### src/rtl/sd_write_buf_pkg.sv
// Shared types and helpers for the SD DAT-line write feeder.
package sd_write_buf_pkg;

    localparam int unsigned BlockCountWidth = 16;

    typedef enum logic [2:0] {
        FEED_IDLE,
        FEED_FILL,
        FEED_START,
        FEED_SEND,
        FEED_WAIT_DONE
    } feed_state_e;

    // Number of 32-bit words needed to hold a block of the given byte size.
    function automatic logic [31:0] words_for_bytes(input logic [31:0] bytes);
        return (bytes + 32'd3) >> 2;
    endfunction

endpackage

### src/rtl/write_word_fifo.sv
// Show-ahead synchronous word FIFO with flush; head_o is registered and
// reflects the new head word the cycle after a pop or a push into empty.
module write_word_fifo #(
    parameter int unsigned DepthWords = 128
) (
    input  logic                          clk_i,
    input  logic                          rst_i,
    input  logic                          flush_i,
    input  logic                          push_i,
    input  logic [31:0]                   wr_data_i,
    input  logic                          pop_i,
    output logic [31:0]                   head_o,
    output logic [$clog2(DepthWords):0]   count_o,
    output logic [$clog2(DepthWords):0]   count_next_o,
    output logic                          overflow_o,
    output logic                          underrun_o
);

    localparam int unsigned PtrW = $clog2(DepthWords);
    localparam int unsigned CntW = PtrW + 1;

    logic [31:0]     mem_q [DepthWords];
    logic [PtrW-1:0] wr_ptr_q, wr_ptr_d;
    logic [PtrW-1:0] rd_ptr_q, rd_ptr_d;
    logic [CntW-1:0] count_q, count_d;
    logic [31:0]     head_q, head_d;
    logic            full, empty, push_eff, pop_eff;

    // Pointer, occupancy and show-ahead head computation.
    always_comb begin
        full       = (count_q == CntW'(DepthWords));
        empty      = (count_q == '0);
        push_eff   = push_i & ~full & ~flush_i;
        pop_eff    = pop_i & ~empty & ~flush_i;
        overflow_o = push_i & full & ~flush_i;
        underrun_o = pop_i & empty & ~flush_i;
        wr_ptr_d   = wr_ptr_q + (push_eff ? PtrW'(1) : '0);
        rd_ptr_d   = rd_ptr_q + (pop_eff ? PtrW'(1) : '0);
        count_d    = count_q + (push_eff ? CntW'(1) : '0) - (pop_eff ? CntW'(1) : '0);
        head_d     = head_q;
        if (flush_i) begin
            wr_ptr_d = '0;
            rd_ptr_d = '0;
            count_d  = '0;
            head_d   = '0;
        end else if (pop_eff && count_d != '0) begin
            // The next head may be the word being written this very cycle.
            head_d = (push_eff && rd_ptr_d == wr_ptr_q) ? wr_data_i : mem_q[rd_ptr_d];
        end else if (empty && push_eff) begin
            head_d = wr_data_i;
        end
    end

    // Storage array write port.
    always_ff @(posedge clk_i) begin
        if (push_eff) begin
            mem_q[wr_ptr_q] <= wr_data_i;
        end
    end

    // Pointer, count and head registers.
    always_ff @(posedge clk_i or posedge rst_i) begin
        if (rst_i) begin
            wr_ptr_q <= '0;
            rd_ptr_q <= '0;
            count_q  <= '0;
            head_q   <= '0;
        end else begin
            wr_ptr_q <= wr_ptr_d;
            rd_ptr_q <= rd_ptr_d;
            count_q  <= count_d;
            head_q   <= head_d;
        end
    end

    assign head_o       = head_q;
    assign count_o      = count_q;
    assign count_next_o = count_d;

endmodule

### src/rtl/dat_write_feeder.sv
// Feeds host-written words to the SD DAT writer a block at a time.
// Optional macro DAT_FEED_BYTE_SWAP_EN byte-reverses data_o for big-endian hosts.
module dat_write_feeder
    import sd_write_buf_pkg::*;
#(
    parameter int unsigned MaxBlockBitSize = 12,
    parameter int unsigned DepthWords      = 128
) (
    input  logic                       clk_i,
    input  logic                       rst_i,
    input  logic                       xfer_go_i,
    input  logic [MaxBlockBitSize-1:0] block_size_i,
    input  logic [15:0]                block_count_i,
    input  logic                       multi_block_i,
    input  logic                       abort_i,
    input  logic                       wr_valid_i,
    input  logic [31:0]                wr_data_i,
    output logic                       buf_wr_ready_o,
    output logic                       start_o,
    output logic [31:0]                data_o,
    input  logic                       next_word_i,
    input  logic                       done_i,
    input  logic                       crc_err_i,
    input  logic                       end_bit_err_i,
    output logic                       xfer_done_o,
    output logic                       err_o,
    output logic                       busy_o
);

    localparam int unsigned CntW = $clog2(DepthWords) + 1;

    feed_state_e                state_q, state_d;
    logic [BlockCountWidth-1:0] blocks_left_q, blocks_left_d;
    logic [MaxBlockBitSize:0]   pop_cnt_q, pop_cnt_d;
    logic                       err_q, err_d;
    logic                       xfer_done_q, xfer_done_d;
    logic                       ready_q, ready_d;

    logic [31:0]     blk_words;
    logic [31:0]     head;
    logic [CntW-1:0] fifo_count, fifo_count_next;
    logic            overflow, underrun;

    assign blk_words = words_for_bytes(32'(block_size_i));

    write_word_fifo #(
        .DepthWords (DepthWords)
    ) u_fifo (
        .clk_i        (clk_i),
        .rst_i        (rst_i),
        .flush_i      (abort_i),
        .push_i       (wr_valid_i),
        .wr_data_i    (wr_data_i),
        .pop_i        (next_word_i),
        .head_o       (head),
        .count_o      (fifo_count),
        .count_next_o (fifo_count_next),
        .overflow_o   (overflow),
        .underrun_o   (underrun)
    );

    // State and status registers.
    always_ff @(posedge clk_i or posedge rst_i) begin
        if (rst_i) begin
            state_q       <= FEED_IDLE;
            blocks_left_q <= '0;
            pop_cnt_q     <= '0;
            err_q         <= 1'b0;
            xfer_done_q   <= 1'b0;
            ready_q       <= 1'b1;
        end else begin
            state_q       <= state_d;
            blocks_left_q <= blocks_left_d;
            pop_cnt_q     <= pop_cnt_d;
            err_q         <= err_d;
            xfer_done_q   <= xfer_done_d;
            ready_q       <= ready_d;
        end
    end

    // Next-state, block/pop counting and sticky error logic.
    always_comb begin
        state_d       = state_q;
        blocks_left_d = blocks_left_q;
        pop_cnt_d     = pop_cnt_q;
        err_d         = err_q | overflow | underrun;
        xfer_done_d   = 1'b0;
        // Ready is computed from next-cycle occupancy so the flop matches the live count.
        ready_d       = (32'(DepthWords) - 32'(fifo_count_next)) >= blk_words;
        if (abort_i) begin
            state_d   = FEED_IDLE;
            pop_cnt_d = '0;
            err_d     = 1'b0;
        end else begin
            unique case (state_q)
                FEED_IDLE: begin
                    if (xfer_go_i) begin
                        err_d = overflow | underrun;
                        if (multi_block_i && block_count_i == '0) begin
                            xfer_done_d = 1'b1;
                        end else begin
                            state_d       = FEED_FILL;
                            blocks_left_d = multi_block_i ? block_count_i : BlockCountWidth'(1);
                        end
                    end
                end
                FEED_FILL: begin
                    pop_cnt_d = '0;
                    if (32'(fifo_count) >= blk_words) begin
                        state_d = FEED_START;
                    end
                end
                FEED_START: begin
                    if (next_word_i) begin
                        pop_cnt_d = (MaxBlockBitSize+1)'(1);
                        state_d   = (blk_words <= 32'd1) ? FEED_WAIT_DONE : FEED_SEND;
                    end
                end
                FEED_SEND: begin
                    if (next_word_i) begin
                        pop_cnt_d = pop_cnt_q + 1'b1;
                        if (32'(pop_cnt_q) + 32'd1 >= blk_words) begin
                            state_d = FEED_WAIT_DONE;
                        end
                    end
                end
                FEED_WAIT_DONE: begin
                    if (done_i) begin
                        if (crc_err_i || end_bit_err_i) begin
                            err_d   = 1'b1;
                            state_d = FEED_IDLE;
                        end else begin
                            blocks_left_d = blocks_left_q - 1'b1;
                            if (blocks_left_q == BlockCountWidth'(1)) begin
                                xfer_done_d = 1'b1;
                                state_d     = FEED_IDLE;
                            end else begin
                                state_d = FEED_FILL;
                            end
                        end
                    end
                end
                default: state_d = FEED_IDLE;
            endcase
        end
    end

    // Outputs decoded from state and the FIFO head.
    always_comb begin
        start_o = (state_q == FEED_START);
        busy_o  = (state_q != FEED_IDLE);
`ifdef DAT_FEED_BYTE_SWAP_EN
        data_o  = {head[7:0], head[15:8], head[23:16], head[31:24]};
`else
        data_o  = head;
`endif
    end

    assign xfer_done_o    = xfer_done_q;
    assign err_o          = err_q;
    assign buf_wr_ready_o = ready_q;

endmodule

### config.mk
export PLATFORM = ihp-sg13g2
export DESIGN_NAME = dat_write_feeder
export DESIGN_NICKNAME = d
export VERILOG_FILES = /design/src/rtl/sd_write_buf_pkg.sv /design/src/rtl/write_word_fifo.sv /design/src/rtl/dat_write_feeder.sv
export SDC_FILE = /design/constraint.sdc
export NUM_CORES = 2
export LEC_CHECK = 0
export BUFFER_PORTS_ARGS = -buffer_cell sg13g2_buf_2
export CAP_MARGIN = 20
export CORE_AREA = 22 22 777 780
export DETAILED_ROUTE_END_ITERATION = 10
export DIE_AREA = 0 0 799 802
export PLACE_DENSITY = 0.85
export RECOVER_POWER = 100
export SLEW_MARGIN = 25
export SYNTH_ARGS = -nofsm -noshare
export SYNTH_HDL_FRONTEND = slang
export SYNTH_SLANG_ARGS = --single-unit
### constraint.sdc
create_clock -name clk_i -period 4.4 [get_ports clk_i]
set_input_delay 1.32 -clock clk_i [delete_from_list [all_inputs] [get_ports clk_i]]
set_output_delay 1.32 -clock clk_i [all_outputs]
set_load 0.02 [all_outputs]
### ihp-sg13g2_excerpts/config.mk
# From ihp-sg13g2/config.mk (excerpt)
# A value set with ?= is a default, which the design's own settings replace.
export DONT_USE_CELLS += \
sg13g2_lgcp_1 \
sg13g2_sighold \
sg13g2_slgcp_1 \
sg13g2_dfrbp_2
export CORE_MARGIN ?= 17.5
export PLACE_DENSITY ?= 0.65
export MIN_ROUTING_LAYER    ?= Metal2
export MAX_ROUTING_LAYER    ?= Metal5
### ihp-sg13g2_excerpts/tech.lef
# From ihp-sg13g2/lef/sg13g2_tech.lef (excerpt)
LAYER Metal2
  TYPE ROUTING ;
  DIRECTION VERTICAL ;
  PITCH 0.48 ;
  WIDTH 0.20 ;
END Metal2
LAYER Metal3
  TYPE ROUTING ;
  DIRECTION HORIZONTAL ;
  PITCH 0.42 ;
  WIDTH 0.20 ;
END Metal3
LAYER Metal4
  TYPE ROUTING ;
  DIRECTION VERTICAL ;
  PITCH 0.48 ;
  WIDTH 0.20 ;
END Metal4
LAYER Metal5
  TYPE ROUTING ;
  DIRECTION HORIZONTAL ;
  PITCH 0.42 ;
  WIDTH 0.20 ;
END Metal5
# From ihp-sg13g2/lef/sg13g2_stdcell.lef (excerpt)
SITE CoreSite
  CLASS CORE ;
  SIZE 0.48 BY 3.78 ;
END CoreSite
### ihp-sg13g2_excerpts/setRC.tcl
# From ihp-sg13g2/setRC.tcl (excerpt)
# Resistance in kohm and capacitance in pF, per um of wire. Final timing uses extracted values instead.
set_layer_rc -layer Metal2 -resistance 2.53519E-03 -capacitance 1.69121E-04
set_layer_rc -layer Metal3 -resistance 1.54329E-03 -capacitance 1.82832E-04
set_layer_rc -layer Metal4 -resistance 6.31424E-04 -capacitance 1.66454E-04
set_layer_rc -layer Metal5 -resistance 6.84051E-04 -capacitance 8.57431E-05
set_wire_rc -signal -resistance 2.07259E-03 -capacitance 1.73072E-04
set_wire_rc -clock -resistance 2.48603E-03 -capacitance 1.44812E-04
### ihp-sg13g2_excerpts/cells.lib
/* Excerpt of the cell library that the flow read, with its values unchanged. It holds, for a
   selection of cell families, the type with the most instances after synthesis. It also covers part
   of the worst setup path after layout. Some of that path's arcs have their delay table, in full.
   Where several tables fit an arc's edges, the slowest sets its delay; tables that set no delay on
   this path are left out. Everything else is left out. */
/* ihp-sg13g2/lib/sg13g2_stdcell_typ_1p20V_25C.lib */
library (sg13g2_stdcell_typ_1p20V_25C) {
  delay_model : table_lookup;
  capacitive_load_unit (1,pf);
  leakage_power_unit : "1pW";
  time_unit : "1ns";
  voltage_unit : "1V";
  nom_temperature : 25;
  nom_voltage : 1.2;
  operating_conditions (sg13g2_stdcell_typ_1p20V_25C) {
    process : 1;
    temperature : 25;
    voltage : 1.2;
  }
  lu_table_template (TIMING_DELAY_7x7ds1) {
    variable_1 : input_net_transition;
    variable_2 : total_output_net_capacitance;
  }
  cell (sg13g2_a221oi_1) {
    area : 14.5152;
    pin (Y) {
      direction : "output";
      function : "!((A1*A2)+(B1*B2)+C1)";
      max_capacitance : 0.3;
      timing () {
        related_pin : "C1";
        timing_sense : negative_unate;
        timing_type : combinational;
        when : "(!A1 * !A2 * B1 * !B2)";
        cell_rise (TIMING_DELAY_7x7ds1) {
          index_1 ("0.0186, 0.0966, 0.174, 0.3294, 0.6408, 1.263, 2.5074");
          index_2 ("0.001, 0.0234, 0.039, 0.0648, 0.108, 0.18, 0.3");
          values ( \
            "0.0608354, 0.227885, 0.341697, 0.529318, 0.843513, 1.36626, 2.23792", \
            "0.0892334, 0.26018, 0.37449, 0.563122, 0.87719, 1.40026, 2.27207", \
            "0.109292, 0.292247, 0.406441, 0.594483, 0.909389, 1.43285, 2.30499", \
            "0.137198, 0.353747, 0.473468, 0.66322, 0.977477, 1.50082, 2.3732", \
            "0.175883, 0.451569, 0.591102, 0.796462, 1.11776, 1.64131, 2.51338", \
            "0.228116, 0.588272, 0.763505, 1.01112, 1.37087, 1.91693, 2.78838", \
            "0.29925, 0.771963, 1.00366, 1.3207, 1.76815, 2.39893, 3.33436" \
          );
        }
      }
    }
    pin (A1) {
      direction : "input";
      capacitance : 0.00296655;
    }
    pin (A2) {
      direction : "input";
      capacitance : 0.00300247;
    }
    pin (B1) {
      direction : "input";
      capacitance : 0.00292453;
    }
    pin (B2) {
      direction : "input";
      capacitance : 0.00302059;
    }
    pin (C1) {
      direction : "input";
      capacitance : 0.0028559;
    }
  }
  cell (sg13g2_buf_1) {
    area : 7.2576;
    cell_leakage_power : 110.317;
    pin (X) {
      direction : "output";
      function : "A";
      max_capacitance : 0.3;
    }
    pin (A) {
      direction : "input";
      capacitance : 0.00226339;
    }
  }
  cell (sg13g2_dfrbpq_1) {
    area : 48.9888;
    cell_leakage_power : 510.516;
    pin (Q) {
      direction : "output";
      function : "IQ";
      max_capacitance : 0.3;
    }
    pin (CLK) {
      direction : "input";
      capacitance : 0.00276968;
    }
    pin (D) {
      direction : "input";
      capacitance : 0.00141962;
    }
    pin (RESET_B) {
      direction : "input";
      capacitance : 0.00508666;
    }
    ff (IQ,IQN) {
      clear : "RESET_B'";
      clocked_on : "CLK";
      next_state : "D";
    }
  }
  cell (sg13g2_dlygate4sd2_1) {
    area : 14.5152;
    pin (X) {
      direction : "output";
      function : "A";
      max_capacitance : 0.3;
      timing () {
        related_pin : "A";
        timing_sense : positive_unate;
        timing_type : combinational;
        cell_rise (TIMING_DELAY_7x7ds1) {
          index_1 ("0.0186, 0.0966, 0.174, 0.3294, 0.6408, 1.263, 2.5074");
          index_2 ("0.001, 0.0234, 0.039, 0.0648, 0.108, 0.18, 0.3");
          values ( \
            "0.167027, 0.234929, 0.278357, 0.350007, 0.46973, 0.669224, 1.00129", \
            "0.203445, 0.271336, 0.314845, 0.386611, 0.506267, 0.705761, 1.03788", \
            "0.227857, 0.295737, 0.339284, 0.410827, 0.530511, 0.729921, 1.06218", \
            "0.263386, 0.331249, 0.374832, 0.446399, 0.566053, 0.765324, 1.0975", \
            "0.313086, 0.381005, 0.424566, 0.496229, 0.615904, 0.81526, 1.14729", \
            "0.378315, 0.446331, 0.489934, 0.561568, 0.681258, 0.88065, 1.21277", \
            "0.452654, 0.520854, 0.56438, 0.636067, 0.755858, 0.955424, 1.28743" \
          );
        }
      }
    }
    pin (A) {
      direction : "input";
      capacitance : 0.00148265;
    }
  }
  cell (sg13g2_mux2_1) {
    area : 18.144;
    cell_leakage_power : 246.339;
    pin (X) {
      direction : "output";
      function : "(!S*A0)+(S*A1)";
      max_capacitance : 0.3;
    }
    pin (A0) {
      direction : "input";
      capacitance : 0.00278055;
    }
    pin (A1) {
      direction : "input";
      capacitance : 0.00288461;
    }
    pin (S) {
      direction : "input";
      capacitance : 0.00505031;
    }
  }
  cell (sg13g2_nand2_1) {
    area : 7.2576;
    cell_leakage_power : 81.2456;
    pin (Y) {
      direction : "output";
      function : "!(A*B)";
      max_capacitance : 0.3;
    }
    pin (A) {
      direction : "input";
      capacitance : 0.00288593;
    }
    pin (B) {
      direction : "input";
      capacitance : 0.00297812;
    }
  }
  cell (sg13g2_nor3_1) {
    area : 9.072;
    pin (Y) {
      direction : "output";
      function : "!(A+B+C)";
      max_capacitance : 0.3;
      timing () {
        related_pin : "C";
        timing_sense : negative_unate;
        timing_type : combinational;
        cell_fall (TIMING_DELAY_7x7ds1) {
          index_1 ("0.0186, 0.0966, 0.174, 0.3294, 0.6408, 1.263, 2.5074");
          index_2 ("0.001, 0.0234, 0.039, 0.0648, 0.108, 0.18, 0.3");
          values ( \
            "0.0238641, 0.073307, 0.106512, 0.161756, 0.253213, 0.406276, 0.661392", \
            "0.0474234, 0.119443, 0.155677, 0.211543, 0.303687, 0.456569, 0.71159", \
            "0.0598103, 0.153787, 0.196343, 0.257812, 0.352501, 0.50582, 0.760773", \
            "0.0751983, 0.2049, 0.259877, 0.334762, 0.441658, 0.601925, 0.857949", \
            "0.0941247, 0.279164, 0.354322, 0.453758, 0.587643, 0.774778, 1.05012", \
            "0.113784, 0.379457, 0.488376, 0.625412, 0.808695, 1.04882, 1.38001", \
            "0.127289, 0.50184, 0.662337, 0.86494, 1.12072, 1.45502, 1.88945" \
          );
        }
      }
    }
    pin (A) {
      direction : "input";
      capacitance : 0.00301098;
    }
    pin (B) {
      direction : "input";
      capacitance : 0.00302226;
    }
    pin (C) {
      direction : "input";
      capacitance : 0.00289876;
    }
  }
}
* The excerpt's cells in the synthesized netlist
** Cells by type
- mux2_1 :: count 4662, total area 84587.3 um^2
- dfrbpq_1 :: count 4185, total area 205018.1 um^2
- nand2_1 :: count 953, total area 6916.5 um^2
- buf_1 :: count 675, total area 4898.9 um^2
- a221oi_1 :: count 233, total area 3382.0 um^2
- nor3_1 :: count 163, total area 1478.7 um^2
- other types (35) :: count 4561, total area 63242.5 um^2
- all cells :: count 15432, total area 369524.1 um^2

* Cell delays on the worst setup path of the routed design
Extracted parasitics: loads include the wires, and delays are computed at the effective capacitance, not at the whole load.
** Launch
- Path kind :: input -> register
- Input arrival :: 1.3200 ns
** Arc by arc
- buf_1 :: pins A -> X, edges fall -> fall, wire delay to the input 0.0001 ns, input slew 0.0002 ns, fanout 3, load capacitance 0.0153 pF, cell delay 0.0798 ns, output arrival 1.3999 ns
- nand2b_1 :: pins A_N -> Y, edges fall -> fall, wire delay to the input 0.0002 ns, input slew 0.0552 ns, fanout 3, load capacitance 0.0666 pF, cell delay 0.3489 ns, output arrival 1.7489 ns
- buf_1 :: pins A -> X, edges fall -> fall, wire delay to the input 0.0049 ns, input slew 0.3824 ns, fanout 2, load capacitance 0.0133 pF, cell delay 0.1733 ns, output arrival 1.9272 ns
- a21oi_2 :: pins B1 -> Y, edges fall -> rise, wire delay to the input 0.0002 ns, input slew 0.0582 ns, fanout 5, load capacitance 0.0415 pF, cell delay 0.1780 ns, output arrival 2.1053 ns
- buf_1 :: pins A -> X, edges rise -> rise, wire delay to the input 0.0018 ns, input slew 0.1991 ns, fanout 8, load capacitance 0.0600 pF, cell delay 0.2769 ns, output arrival 2.3839 ns
- a21oi_1 :: pins A1 -> Y, edges rise -> fall, wire delay to the input 0.0018 ns, input slew 0.2487 ns, fanout 2, load capacitance 0.0117 pF, cell delay 0.1668 ns, output arrival 2.5526 ns
- nor2_2 :: pins B -> Y, edges fall -> rise, wire delay to the input 0.0001 ns, input slew 0.1207 ns, fanout 2, load capacitance 0.0109 pF, cell delay 0.0933 ns, output arrival 2.6459 ns
- buf_2 :: pins A -> X, edges rise -> rise, wire delay to the input 0.0001 ns, input slew 0.0760 ns, fanout 8, load capacitance 0.0587 pF, cell delay 0.1702 ns, output arrival 2.8162 ns
- nand2b_1 :: pins B -> Y, edges rise -> fall, wire delay to the input 0.0014 ns, input slew 0.1262 ns, fanout 6, load capacitance 0.1183 pF, cell delay 0.5682 ns, output arrival 3.3858 ns
- a221oi_1 :: pins C1 -> Y, edges fall -> rise, wire delay to the input 0.0070 ns, input slew 0.6687 ns, fanout 1, load capacitance 0.0105 pF, cell delay 0.2971 ns, output arrival 3.6899 ns
- a21oi_1 :: pins A2 -> Y, edges rise -> fall, wire delay to the input 0.0002 ns, input slew 0.2437 ns, fanout 1, load capacitance 0.0064 pF, cell delay 0.1344 ns, output arrival 3.8245 ns
- a22oi_1 :: pins B2 -> Y, edges fall -> rise, wire delay to the input 0.0001 ns, input slew 0.0813 ns, fanout 1, load capacitance 0.0708 pF, cell delay 0.4802 ns, output arrival 4.3047 ns
- dlygate4sd2_1 :: pins A -> X, edges rise -> rise, wire delay to the input 0.0065 ns, input slew 0.6107 ns, fanout 1, load capacitance 0.0126 pF, cell delay 0.3434 ns, output arrival 4.6546 ns
- nor3_1 :: pins C -> Y, edges rise -> fall, wire delay to the input 0.0002 ns, input slew 0.0616 ns, fanout 1, load capacitance 0.0116 pF, cell delay 0.0662 ns, output arrival 4.7210 ns
- buf_2 :: pins A -> X, edges fall -> fall, wire delay to the input 0.0002 ns, input slew 0.0712 ns, fanout 1, load capacitance 0.0112 pF, cell delay 0.0994 ns, output arrival 4.8205 ns
- nor3_1 :: pins C -> Y, edges fall -> rise, wire delay to the input 0.0002 ns, input slew 0.0310 ns, fanout 1, load capacitance 0.0039 pF, cell delay 0.0850 ns, output arrival 4.9057 ns
- nor4_1 :: pins D -> Y, edges rise -> fall, wire delay to the input 0.0000 ns, input slew 0.0972 ns, fanout 1, load capacitance 0.0018 pF, cell delay 0.0538 ns, output arrival 4.9596 ns
** At the end point
- Data arrival time :: 4.9596 ns
- Required time :: 4.8259 ns
- Setup slack :: -0.1337 ns

==> flow_metrics.tcl <==
set metrics [dict create \
    status "finished with violations" \
    violations "fanout limit, setup timing" \
    drtIter0Drc 16300 \
    place_ws_ns -0.452 \
    fin_nets 21600 \
    slew_headroom_pct 55.2 \
    arrival_ns 4.96 \
    cp_slowest_cell "nand2b_1" \
    clkTransAtPathRegs_ns 0.02 \
    holdPathStages 2 \
    max-cap-violations 0 \
    drive_above_1_share_pct 7.13 \
    clockBufferDepth 5 \
    powerDensity_mw_per_mm2 227 \
    yosysUniqueCellTypes 41 \
    final_max_slew_viol_count 0 \
    htree_levels 7 \
    r2r_setup_slack_ns 0.16 \
    clock_power_share_pct 36.6 \
    postSynthCellCount 15400 \
    cts_setup_buffers 0 \
    leakagePower_uw 11.7 \
    rr_worst_depth 17 \
    drv_fanout 6 \
    drt-vias-per-instance 7.11 \
    dr.pass1.iters 6 \
    min_period_ns 4.53 \
    worstReg2RegStart "u_fifo.count_o[2]" \
    setup.worst_path.end_class "register" \
    routed_wl_mm 1050 \
    grt_pass1_wl_mm 1430 \
    metal2_length_mm 437 \
    cp_max_fo 8 \
    cts-root-buf "buf_16" \
    skew_ns 0.0241 \
    critPathKind "input pin to register" \
    die_height_um 802 \
    grt_usage_pct 20.3 \
    fin_crit_sh_pct 103 \
    max_freq_mhz 221 \
    initial_core_util_pct 64.8 \
    dp_hpwl_mm 791 \
    antenna_found_initial 14 \
    cts_resized 0 \
    tapCellCount 0 \
    ys_ff_latch 4185 \
    comb_power_share_pct 10.4 \
    setup_viol_count_final 6 \
    die_x_um 799 \
    yosysWarningCount 1 \
    hold_viol 0 \
    p_switching_uw 19400 \
    grt_overflow 0 \
    clk_latency_ns 0.56 \
    switching_share_pct 19.5 \
    ir_drop_mv 9.16 \
    rsz0062_at_grt "false" \
    avgSynthCellArea_sq_um 23.9 \
    crit_family "compound AO/OA/AOI/OAI gates" \
    num_vias 153000 \
    final_common_cell "mux2_1" \
    nFillCells 19800 \
    hold_path_end "u_fifo.mem_q[68][26]" \
    seq_power_share_pct 53.0 \
    critical_path_buf_inv_count 6 \
    cts_tree "done" \
    die_area_sq_mm 0.641 \
    wl_metal3_mm 445 \
    numClockSinks 4185 \
    cts-hold-fix-buffers 0 \
    numCtsBuffers 721 \
    area_growth_pct 18.9 \
    grt_max_degree 17 \
    intPower_uw 80500 \
    r2r-end "u_fifo.head_o[29]" \
    worstMarginPinSlew_ns 1.12 \
    critical_path_required_ns 4.83 \
    ant_nets 0 \
    grt_pass1_vias 150000 \
    core_area_sq_mm 0.570 \
    ios 107 \
    hold_path_class "register to register" \
    crit_top_cell "buf_1" \
    wl_metal4_mm 131 \
    fin_ws_ns -0.134 \
    io_buffers 106 \
    cp_slowest_stage_delay_ns 0.57 \
    num_rows 200 \
    routabilityCongestion 0.694 \
    path_cells "buf_1 -> nand2b_1 -> buf_1 -> a21oi_2 -> buf_1 -> a21oi_1 -> nor2_2 -> buf_2 -> nand2b_1 -> a221oi_1 -> a21oi_1 -> a22oi_1 -> dlygate4sd2_1 -> nor3_1 -> buf_2 -> nor3_1 -> nor4_1" \
    start_kind "input pin" \
    seq_area_frac_synth_pct 55.5 \
    hold_start "u_fifo.mem_q[68][26]" \
    routedWlPerCell_um 48.5 \
    power_uw 99900 \
    layout.cells.most_common_list "mux2_1, dfrbpq_1, tiehi, buf_1, nand2_1" \
    mappedNetlistArea_sq_mm 0.370 \
    drcViolationCount 0 \
]
==> layer usage <==
layer   vias to the layer above  GRT usage [%]  share of wire, %
Metal5                        -           1.95               3.3
Metal4                     1455           5.34                12
Metal3                    11200           31.8                43
Metal2                    73000           43.1                42
Metal1                    67700              -                 -
==> kinds of logic (layout without fill, tap and decap cells) <==
| kind of cell | Yosys count | in the layout | synth area share (%) |
|---|---|---|---|
| AOI/OAI and AO/OA | 1496 | 1496 | 4.19 |
| and+or+nand+nor | 2595 | 2595 | 5.93 |
| muxes | 5222 | 5222 | 28.7 |
| xor gates and xnor gates | 43 | 43 | 0.169 |
| buffers and inverters | 1890 | 3925 | 5.56 |
| other | 1 | 4110 | 0.00196 |
| DFF | 4185 | 4185 | 55.5 |
==> cell usage after synthesis <==
cell	n	area share [%]
mux2_1	4662	23
a21oi_2	2	0.0079
a21o_1	55	0.19
nor3_2	8	0.035
buf_16	11	0.14
nor2b_2	2	0.0069
a221oi_1	233	0.92
o21ai_1	654	1.6
nor3_1	163	0.40
nand2_1	953	1.9
nand4_1	87	0.26
nor2b_1	42	0.10
and3_1	21	0.072
nor2_1	420	0.82
or2_1	56	0.14
dfrbpq_1	4185	55
buf_8	180	1.1
inv_2	5	0.0098
inv_1	65	0.096
tiehi	1	0.0020
or4_1	15	0.059
nand3b_1	29	0.10
or3_1	16	0.055
nand2b_2	2	0.0079
buf_1	675	1.3
and4_1	11	0.043
buf_4	339	1.3
nor4_2	10	0.059
a21oi_1	304	0.75
and2_1	57	0.14
nor4_1	55	0.16
a22oi_1	247	0.73
nand2_2	2	0.0059
xor2_1	8	0.031
xnor2_1	35	0.14
buf_2	615	1.5
a21o_2	1	0.0039
mux4_1	560	5.8
nor2_2	14	0.041
nand2b_1	124	0.30
nand3_1	508	1.2
==> sequential cells by signal, summed over array words and instances (netlist names), 3 cells and up <==
register         count
u_fifo.head_o       32
u_fifo.wr_ptr_q      7
u_fifo.count_o       8
state_q              3
u_fifo.mem_q      4096
blocks_left_q       16
u_fifo.rd_ptr_q      7
pop_cnt_q           13
==> metrics by stage <==
stage / instance area (sq um) / util, % / hold slack [ns] / std cells / TNS [ns]
floorplan: 399000 / - / 0.262 / 19500 / 0
global placement: 408000 / 71.5 / 0.272 / 20800 / -5.13
detailed placement: 408000 / 71.5 / 0.278 / 20800 / -6.04
CTS: 441000 / 77.4 / 0.284 / 21600 / 0
global route: 439000 / 77.0 / 0.302 / 21600 / 0
finish: 439000 / 77.0 / 0.286 / 21600 / -0.410
==> worst max-delay path by stage <==
stage	startpoint	end	slack (ns)	depth (start not counted)
after floorplan	abort_i	u_fifo.head_o[26]	1.16	18
after global placement	abort_i	u_fifo.head_o[16]	-0.40	17
after detailed placement	abort_i	u_fifo.head_o[16]	-0.45	17
after CTS	abort_i	u_fifo.head_o[16]	0.27	17
after global routing	u_fifo.count_o[2]	u_fifo.head_o[19]	0.10	15
final	abort_i	u_fifo.head_o[31]	-0.13	17
==> power groups by stage <==
stage | Clock (uW) | Combinational, uW | Sequential (uW)
2_1_floorplan | 0 | 5810 | 53100
3_5_place_dp | 0 | 9860 | 53400
6_report | 36500 | 10400 | 53000
3_3_place_gp | 0 | 9780 | 53300
5_1_grt | 37500 | 10700 | 52900
4_1_cts | 36100 | 9980 | 53000
==> layout make-up <==
type	instances	area (sq um)	area share (%)
inverter	70	390	0.0888
clock inverter	3	23.6	0.00537
antenna	14	76.2	0.0173
timing repair buffer	3119	27000	6.15
tie	4096	29700	6.76
multi-input combinational	9356	144000	32.8
clock buffer	733	33200	7.57
sequential	4185	205000	46.7
==> worst min-delay path, cell delays in order (launching register included) <==
cell	delay, ns
dfrbpq_1	0.17
nand2_1	0.04
o21ai_1	0.04
Note: power is estimated with default switching activity, not from simulation.
